$ cat config.mk
export PLATFORM = ihp-sg13g2
export DESIGN_NAME = modn_walk_detector
export DESIGN_NICKNAME = d
export VERILOG_FILES = /design/src/rtl/modn_walk_detector.sv
export SDC_FILE = /design/constraint.sdc
export NUM_CORES = 1
export LEC_CHECK = 0
export ABC_AREA = 1
export CAP_MARGIN = 20
export CORE_AREA = 20 20 83 86
export CTS_BUF_LIST = sg13g2_buf_8
export DETAILED_ROUTE_END_ITERATION = 10
export DIE_AREA = 0 0 103 106
export DONT_BUFFER_PORTS = 1
export GPL_ROUTABILITY_DRIVEN = 0
export PLACE_DENSITY_LB_ADDON = 0.08
export RECOVER_POWER = 25
export SLEW_MARGIN = 0
export SYNTH_ARGS = -nofsm -noshare
export SYNTH_HDL_FRONTEND = slang
export SYNTH_SLANG_ARGS = --single-unit
$ cat constraint.sdc
create_clock -name CLK -period 1.3 [get_ports CLK]
set_clock_uncertainty 0.15 [all_clocks]
set_input_delay 0.325 -clock CLK [delete_from_list [all_inputs] [get_ports CLK]]
set_output_delay 0.325 -clock CLK [all_outputs]
set_load 0.02 [all_outputs]
$ cat src/rtl/modn_walk_detector.sv
// Modulo-MOD up/down state walker with a registered match flag on a programmable target state.
// Optional saturating hit counter, built only when MODN_WALK_HIT_CNT_EN is defined.
module modn_walk_detector #(
  parameter int unsigned MOD   = 3,
  parameter int unsigned SW    = (MOD > 2) ? $clog2(MOD) : 1,
  parameter int unsigned CNT_W = 8
) (
  input  logic             CLK,
  input  logic             RST,
  input  logic             EN,
  input  logic             IN,
  input  logic             CLR,
  input  logic [SW-1:0]    MATCH_STATE,
  output logic [SW-1:0]    STATE,
  output logic             MATCH,
  output logic [CNT_W-1:0] HIT_CNT
);

  localparam logic [SW-1:0] MaxState = SW'(MOD - 1);
  localparam logic [SW-1:0] OneState = SW'(1);

  logic [SW-1:0] state_q, state_d;
  logic          match_q, match_d;
  logic          on_target;

  // A target at or above MOD is never reached, so MATCH stays low without special casing.
  assign on_target = (state_q == MATCH_STATE);

  always_ff @(posedge CLK or posedge RST) begin
    if (RST) begin
      state_q <= '0;
      match_q <= 1'b0;
    end else begin
      state_q <= state_d;
      match_q <= match_d;
    end
  end

  // Explicit compare-and-wrap keeps non-power-of-two MOD inside 0..MOD-1.
  always_comb begin
    state_d = state_q;
    match_d = on_target;
    if (CLR) begin
      state_d = '0;
      match_d = 1'b0;
    end else if (EN) begin
      if (IN) begin
        state_d = (state_q == MaxState) ? '0 : state_q + OneState;
      end else begin
        state_d = (state_q == '0) ? MaxState : state_q - OneState;
      end
    end
  end

  always_comb begin
    STATE = state_q;
    MATCH = match_q;
  end

`ifdef MODN_WALK_HIT_CNT_EN
  logic [CNT_W-1:0] hit_cnt_q, hit_cnt_d;
  logic             hit_rise;

  // Counts the edge on which MATCH rises, so dwelling on the target counts once.
  assign hit_rise = !CLR && !match_q && on_target;

  always_comb begin
    hit_cnt_d = hit_cnt_q;
    if (CLR) begin
      hit_cnt_d = '0;
    end else if (hit_rise && (hit_cnt_q != {CNT_W{1'b1}})) begin
      hit_cnt_d = hit_cnt_q + CNT_W'(1);
    end
  end

  always_ff @(posedge CLK or posedge RST) begin
    if (RST) begin
      hit_cnt_q <= '0;
    end else begin
      hit_cnt_q <= hit_cnt_d;
    end
  end

  assign HIT_CNT = hit_cnt_q;
`else
  assign HIT_CNT = '0;
`endif

endmodule
$ cat ihp-sg13g2_excerpts/config.mk
# Excerpt of ihp-sg13g2/config.mk
# The design's config.mk overrides what is set with ?=.
export DONT_USE_CELLS += \
sg13g2_lgcp_1 \
sg13g2_sighold \
sg13g2_slgcp_1 \
sg13g2_dfrbp_2
export CORE_MARGIN ?= 17.5
export PLACE_DENSITY ?= 0.65
export MIN_ROUTING_LAYER    ?= Metal2
export MAX_ROUTING_LAYER    ?= Metal5
$ cat ihp-sg13g2_excerpts/tech.lef
# Excerpt of ihp-sg13g2/lef/sg13g2_tech.lef
LAYER Metal1
  TYPE ROUTING ;
  DIRECTION HORIZONTAL ;
  PITCH 0.42 ;
  WIDTH 0.16 ;
END Metal1
LAYER Metal2
  TYPE ROUTING ;
  DIRECTION VERTICAL ;
  PITCH 0.48 ;
  WIDTH 0.20 ;
END Metal2
LAYER Metal3
  TYPE ROUTING ;
  DIRECTION HORIZONTAL ;
  PITCH 0.42 ;
  WIDTH 0.20 ;
END Metal3
LAYER Metal4
  TYPE ROUTING ;
  DIRECTION VERTICAL ;
  PITCH 0.48 ;
  WIDTH 0.20 ;
END Metal4
LAYER Metal5
  TYPE ROUTING ;
  DIRECTION HORIZONTAL ;
  PITCH 0.42 ;
  WIDTH 0.20 ;
END Metal5
# Excerpt of ihp-sg13g2/lef/sg13g2_stdcell.lef
SITE CoreSite
  CLASS CORE ;
  SIZE 0.48 BY 3.78 ;
END CoreSite
$ cat ihp-sg13g2_excerpts/setRC.tcl
# Excerpt of ihp-sg13g2/setRC.tcl
# Resistance in kohm and capacitance in pF, per um of wire. Final timing uses extracted values instead.
set_layer_rc -layer Metal2 -resistance 2.53519E-03 -capacitance 1.69121E-04
set_layer_rc -layer Metal3 -resistance 1.54329E-03 -capacitance 1.82832E-04
set_layer_rc -layer Metal4 -resistance 6.31424E-04 -capacitance 1.66454E-04
set_layer_rc -layer Metal5 -resistance 6.84051E-04 -capacitance 8.57431E-05
set_wire_rc -signal -resistance 2.07259E-03 -capacitance 1.73072E-04
set_wire_rc -clock -resistance 2.48603E-03 -capacitance 1.44812E-04
$ cat ihp-sg13g2_excerpts/cells.lib
/* An excerpt, not the whole library; the values are those that the flow read. Cells: for some kinds
   of gate, the type with the most instances after synthesis (run 1). It also covers part of the
   worst setup path after layout (run 1). Delay tables are given for some arcs of that path. The
   other tables are samples, cut to their first index points. Other cells, attributes and tables are
   omitted. */
/* ihp-sg13g2/lib/sg13g2_stdcell_typ_1p20V_25C.lib */
library (sg13g2_stdcell_typ_1p20V_25C) {
  delay_model : table_lookup;
  capacitive_load_unit (1,pf);
  leakage_power_unit : "1pW";
  time_unit : "1ns";
  voltage_unit : "1V";
  nom_temperature : 25;
  nom_voltage : 1.2;
  operating_conditions (sg13g2_stdcell_typ_1p20V_25C) {
    process : 1;
    temperature : 25;
    voltage : 1.2;
  }
  power_lut_template (POWER_7x7ds1) {
    variable_1 : input_transition_time;
    variable_2 : total_output_net_capacitance;
  }
  lu_table_template (TIMING_DELAY_7x7ds1) {
    variable_1 : input_net_transition;
    variable_2 : total_output_net_capacitance;
  }
  power_lut_template (passive_POWER_7x1ds1) {
    variable_1 : input_transition_time;
  }
  cell (sg13g2_buf_1) {
    area : 7.2576;
    cell_leakage_power : 110.317;
    pin (X) {
      direction : "output";
      function : "A";
      internal_power () {
        related_pin : "A";
        rise_power (POWER_7x7ds1) {
          index_1 ("0.0186, 0.0966, 0.174");
          index_2 ("0.001, 0.0234");
          values ( \
            "0.00571442, 0.00612442", \
            "0.00544305, 0.00577911", \
            "0.00548104, 0.00572757" \
          );
        }
      }
    }
    pin (A) {
      direction : "input";
      capacitance : 0.00226339;
    }
  }
  cell (sg13g2_dfrbpq_1) {
    area : 48.9888;
    cell_leakage_power : 510.516;
    pin (Q) {
      direction : "output";
      function : "IQ";
      timing () {
        related_pin : "CLK";
        timing_sense : non_unate;
        timing_type : rising_edge;
        cell_rise (TIMING_DELAY_7x7ds1) {
          index_1 ("0.0186, 0.0966, 0.174, 0.3294, 0.6408, 1.263, 2.5074");
          index_2 ("0.001, 0.0234, 0.039, 0.0648, 0.108, 0.18, 0.3");
          values ( \
            "0.156312, 0.221556, 0.264872, 0.336742, 0.456284, 0.655461, 0.98727", \
            "0.193883, 0.259702, 0.303134, 0.374646, 0.494267, 0.693571, 1.02603", \
            "0.219552, 0.28525, 0.328671, 0.400172, 0.519756, 0.718981, 1.05283", \
            "0.258003, 0.323679, 0.367198, 0.438686, 0.558207, 0.75734, 1.0894", \
            "0.313349, 0.378983, 0.422406, 0.494019, 0.613563, 0.812697, 1.14462", \
            "0.389671, 0.455303, 0.498808, 0.570266, 0.689911, 0.889149, 1.22102", \
            "0.492522, 0.55849, 0.601935, 0.673454, 0.793027, 0.992345, 1.32417" \
          );
        }
      }
    }
    pin (CLK) {
      direction : "input";
      capacitance : 0.00276968;
      internal_power () {
        rise_power (passive_POWER_7x1ds1) {
          index_1 ("0.0186, 0.0966");
          values ( \
            "0.0110468, 0.0106605" \
          );
        }
      }
    }
    pin (D) {
      direction : "input";
      capacitance : 0.00141962;
    }
    pin (RESET_B) {
      direction : "input";
      capacitance : 0.00508666;
    }
    ff (IQ,IQN) {
      clear : "RESET_B'";
      clocked_on : "CLK";
      next_state : "D";
    }
  }
  cell (sg13g2_inv_1) {
    area : 5.4432;
    cell_leakage_power : 63.0032;
    pin (Y) {
      direction : "output";
      function : "!(A)";
    }
    pin (A) {
      direction : "input";
      capacitance : 0.00286745;
    }
  }
  cell (sg13g2_nand2_1) {
    area : 7.2576;
    cell_leakage_power : 81.2456;
    pin (Y) {
      direction : "output";
      function : "!(A*B)";
    }
    pin (A) {
      direction : "input";
      capacitance : 0.00288593;
    }
    pin (B) {
      direction : "input";
      capacitance : 0.00297812;
    }
  }
  cell (sg13g2_nor2_2) {
    area : 10.8864;
    cell_leakage_power : 165.861;
    pin (Y) {
      direction : "output";
      function : "!(A+B)";
    }
    pin (A) {
      direction : "input";
      capacitance : 0.00580332;
    }
    pin (B) {
      direction : "input";
      capacitance : 0.00560432;
    }
  }
}
; Use of the excerpt's cells after synthesis (run 1)
[synth_cell_usage]
columns = cell, count, total_area_um2
row1 = buf_1, 8, 58.1
row2 = nand2_1, 4, 29.0
row3 = dfrbpq_1, 3, 147.0
row4 = nor2_2, 3, 32.7
row5 = inv_1, 2, 10.9
row6 = other types (9), 13, 121.6
row7 = all cells, 33, 399.2

; Cell delays on the worst setup path of the routed design (run 1)
; Loads are pin plus wire capacitance. Wire resistance can move a delay away from a plain table lookup.
[layout_path_start]
path_kind = register to output
launch_clock_arrival_ns = 0.1161
[layout_path_arcs]
columns = cell, pins, edges, wire_delay_in_ns, input_transition_ns, fanout, load_pF, arc_delay_ns, t_out_ns
row1 = dfrbpq_1, CLK->Q, rise->rise, 0.0000, 0.0179, 5, 0.0484, 0.2901, 0.4063
[layout_path_end]
arrival_ns = 0.4071
t_required_ns = 0.8250
setup_slack_ns = 0.4179

==> flow_summary.toml, run 1 <==
[die]
die_w_um = 103
die_h_um = 106
tapCellCount = 0
coreArea_um2 = 3774
ios = 18
initial_core_util_pct = 10.58
dieArea_um2 = 10920
std_cell_rows = 16

[cts]
cts_tree = "done"
root_buffer = "buf_8"
cts_hold_buffers = 0
clkTransAtPathRegs_ps = 20
h-tree-depth = 1
worstSkewPairLatency_ps = 120
ctsResizeCount = 0
max-clock-path-buffers = 2
cts_buffers = 3
cts.sinks = 3
cts_setup_buffers = 0

[synthesis]
synth_comb_area_leader = "simple AND/OR/NAND/NOR gates"
synth-seq-area-share_pct = 36.82
synth_xor_area_share_pct = 7.273
synth_top_area_share_pct = 36.82
ys_top_cells_by_count = "buf_1 (8), nand2_1 (4)"
syn_area_per_cell_um2 = 12.10
synth_most_common_cell = "buf_1"
netlist.top_cell.by_area = "dfrbpq_1"
synth_seq_cells = 3
synth_area_leaders = "dfrbpq_1 (37%), buf_1 (15%), nor2_2 (8.2%), nand2_1 (7.3%), nor2b_1 (6.8%)"
synth_compound_area_share_pct = 2.273
muxShareOfSynthArea_pct = 0
syn_inst = 33
yosys_warnings = 1
netlist_area_um2 = 399.2
synthFlopType = "dfrbpq_1"
synthSimpleGateAreaFrac_pct = 32.73
synthDistinctLibCells = 14

[flow_run]
cap_violations = 0

[global_route]
grt_pass1_wl_um = 1533
grt-ovfl-total = 0
grt_max_degree = 6
grt_pass1_vias = 185
gr-usage-all-layers_pct = 1.493
antenna_found_initial = 0

[final_layout]
fillerInstances = 295
ff_latch_area_um2 = 147.0
n_antenna_cell = 0
area_delta_synth_final_pct = 17.27
fin_nets = 44
multi_input_area_um2 = 168.7
drive_gt1_share_pct = 19.44

[worst_setup_path]
rr_startpoint = "STATE[0]$_DFFE_PP0P_"
crit_arrival_ps = 410
cp-startpoint = "STATE[0]$_DFFE_PP0P_"
criticalPathCategory = "reg -> out"
worstPathRequired_ps = 820
endpoint_kind = "output port"
startpoint_type = "register"
critPathMaxFanout = 5

[pwr]
power_density_nw_per_um2 = 845.2
p_leak_nw = 205.1
ir_drop_v = 0.0007499

[drt]
top_layer = "Metal3"
via_per_inst = 4.194
drt_iter0_drc = 1
wl_metal4_um = 0
dr_wl_metal3_um = 465
wl_per_cell_um = 26.64
num_vias = 151
wl_metal2_um = 494
ant_nets = 0
drc_errors = 0
wl_um = 959
dr.pass1.iters = 2

[timing]
hold_slack_ps = 131.9
period_needed_ps = 882.1
slew_violations = 0
tightest_slew_ps = 200.8
rsz0062_at_grt = "no"
max-slew-margin-rel_pct = 91.99
hold_viol = 0
post-route-period-util_pct = 67.85
tns_ps = 0
fanout_violations = 0
max_freq_mhz = 1134
setup_viol = 0

[placed_design]
hpwl_um = 870.3
numPortBuffers = 0

[status]
status = "complete, no violations"

[min_path]
hp-start = "CLR"
hp-class = "in -> reg"
==> sequential cells by signal, indices dropped and copies added, names as in the netlist <==
register  flops
MATCH         1
STATE         2
==> layout by cell type, fill, tap and decap left out <==
cell      n
xnor2_1   1
xor2_1    1
nand2_1   4
nor2_1    3
o21ai_1   1
tielo     8
nand2b_1  1
buf_8     3
dfrbpq_1  3
nor4_1    1
nor2_2    3
nor2b_1   3
inv_2     1
inv_1     3
==> area by class of cell <==
cell class / count / area share [%]
clock buffer: 3 / 15.12
clock inverter: 1 / 1.163
inverter: 3 / 3.876
multi-input combinational: 18 / 36.05
sequential: 3 / 31.40
tie: 8 / 12.40
==> through the flow <==
stage	setup WS (ps)	util [%]	instances	area [um^2]	power, mW
final	417.9	12.40	36	468.1	0.3957
after global routing	316.7	12.40	36	468.1	0.4137
after CTS	405.4	12.40	36	468.1	0.3983
after detailed placement	414.3	10.38	32	391.9	0.1844
after global placement	405.4	10.38	32	391.9	0.1854
after floorplan	482.8	-	40	450.0	0.1824
==> where the power goes <==
| part | internal, mW | switching [mW] | total (mW) |
|---|---|---|---|
| sequential | 0.137 | 0.0132 | 0.150 |
| combinational | 0.0124 | 0.0206 | 0.0330 |
| clock | 0.171 | 0.0412 | 0.212 |
| total | 0.320 | 0.0751 | 0.396 |
==> metal layers <==
layer / track usage (%) / vias up
Metal1: - / 91
Metal2: 3.724 / 60
Metal3: 2.436 / 0
Metal4: 0 / 0
Metal5: 0 / -
==> cells by family after synthesis <==
logic type	Yosys count
flip-flops	3
other	1
buffers and inverters	11
AO/OA/AOI/OAI	1
XOR/XNOR	2
AND/OR/NAND/NOR	15
==> final timing paths <==
| check | to | cells past startpoint | slack (ps) |
|---|---|---|---|
| max | STATE[0] | 0 | 420 |
| min | MATCH$_DFF_PP0_ | 1 | 130 |
| max reg2reg | STATE[1]$_DFFE_PP0P_ | 5 | 440 |
| min reg2reg | STATE[0]$_DFFE_PP0P_ | 2 | 270 |
| max in group asynchronous | MATCH$_DFF_PP0_ | 1 | 740 |
| min in group asynchronous | STATE[0]$_DFFE_PP0P_ | 1 | 240 |
Note: power is estimated with default switching activity, not from simulation.
==> inputs of run 2 (changes only) <==
==> constraint.sdc (replaced) <==
create_clock -name CLK -period 0.8 [get_ports CLK]
set_clock_uncertainty 0.15 [all_clocks]
set_input_delay 0.2 -clock CLK [delete_from_list [all_inputs] [get_ports CLK]]
set_output_delay 0.2 -clock CLK [all_outputs]
set_load 0.02 [all_outputs]
==> flow_summary.toml, run 2 (synthesis gave the netlist of run 1 again) <==
[timing]
setup_viol = 0
tightest_slew_ps = 132.4
fanout_violations = 0
period_needed_ps = 771.8
hold_viol = 0
slew_violations = 0
max_freq_mhz = 1296
post-route-period-util_pct = 96.47
max-slew-margin-rel_pct = 94.72
rsz0062_at_grt = "yes"

[worst_setup_path]
worstPathRequired_ps = 450
reg2reg_depth = 3
cp-endpoint = "STATE[0]"
cp-startpoint = "STATE[0]$_DFFE_PP0P_"
rr_startpoint = "STATE[0]$_DFFE_PP0P_"
cpPeakStageDelay_ps = 210
slowest_stage = "dfrbpq_2"
cp_top_family = "flip-flops"
r2r_end = "MATCH$_DFF_PP0_"
endpoint_kind = "output port"
rrSetupSlack_ps = 40
criticalPathCategory = "reg -> out"
critPathMaxFanout = 5
crit_chain = "buf_8"
startpoint_type = "register"
path_buf_inv = 1
crit_arrival_ps = 420
crit_cells = 1

[die]
tapCellCount = 0
initial_core_util_pct = 10.58
dieArea_um2 = 10920
ios = 18
die_h_um = 106
std_cell_rows = 16
die_w_um = 103
coreArea_um2 = 3774

[cts]
root_buffer = "buf_8"
max-clock-path-buffers = 2
cts_buffers = 3
cts_hold_buffers = 0
cts_tree = "done"
clkTransAtPathRegs_ps = 20
h-tree-depth = 1
worstSkewPairLatency_ps = 120
cts.sinks = 3

[drt]
num_vias = 174
dr.pass1.iters = 2
wl_per_cell_um = 24.15
drc_errors = 0
via_per_inst = 4.462
ant_nets = 0
wl_um = 942
drt_iter0_drc = 2

[global_route]
antenna_found_initial = 0
grt_max_degree = 6
grt_pass1_vias = 197
grt_pass1_wl_um = 1368
grt_use_metal4_pct = 0
gr-usage-metal2_pct = 2.713
grt-ovfl-total = 0
gr-usage-all-layers_pct = 1.387
grt.busiest_layer = "Metal3"
gr-usage-metal3_pct = 2.798

[final_layout]
n_antenna_cell = 0
mostFrequentLayoutCells = "tielo (8), buf_8 (5), nor2_2 (4), nand2_1 (4), inv_1 (3)"
final_common_cell = "tielo"
drive_gt1_share_pct = 33.33
fin_nets = 47
area_delta_synth_final_pct = 33.64
fillerInstances = 292
multi_input_area_um2 = 176.0
largest_reg_flops = 2
postLayoutCoreUtil_pct = 14.13
ff_latch_area_um2 = 150.6

[placed_design]
numPortBuffers = 0

[min_path]
hp-class = "in -> reg"
hp-start = "CLR"

[pwr]
p_total_uw = 674.5
power_density_nw_per_um2 = 1264
ir_drop_v = 0.001962
p_leak_nw = 203.4

[status]
status = "complete, no violations"

[flow_run]
cap_violations = 0
## run 2: what timing repair did
action                     4_1_cts  5_1_grt
setup endpoints to repair        2        1
setup buffers                    0        1
gates resized for setup          6        2
## run 2: cell type report
cell class	instances	share of cell area (%)
Multi-Input combinational cell	18	32.99
Sequential cell	3	28.23
Clock buffer	3	13.27
Tie cell	8	10.88
Timing Repair Buffer	3	10.20
Inverter	3	3.401
Clock inverter	1	1.020
## run 2: how the worst min path moves through the flow
| stage | cells after the start | to |
|---|---|---|
| floorplan | 1 | MATCH$_DFF_PP0_ |
| global route | 1 | MATCH$_DFF_PP0_ |
| finish | 1 | MATCH$_DFF_PP0_ |
| detailed placement | 1 | MATCH$_DFF_PP0_ |
| global placement | 1 | MATCH$_DFF_PP0_ |
| CTS | 1 | MATCH$_DFF_PP0_ |
## run 2: metal layers
metal	wire (um)	vias to the layer above
Metal1	-	97
Metal2	411	77
Metal3	531	0
Metal4	0	0
Metal5	0	-
## run 2: report_power, final
group	switching (mW)	total, mW	internal (mW)
sequential	0.0155	0.241	0.226
combinational	0.0445	0.0872	0.0427
clock	0.0680	0.346	0.278
## run 2: metrics by stage
step / hold WS [ps] / cells / setup slack [ps] / setup TNS (ps) / cell area [um^2]
2_1_floorplan: 110.7 / 40 / 14.11 / 0 / 450.0
3_3_place_gp: 125.2 / 34 / -2.513 / -2.513 / 406.4
3_5_place_dp: 125.2 / 34 / 11.47 / 0 / 406.4
4_1_cts: 2.378 / 38 / 18.90 / 0 / 518.9
5_1_grt: 7.687 / 39 / -20.76 / -40.36 / 533.4
6_report: 0.7405 / 39 / 28.25 / 0 / 533.4
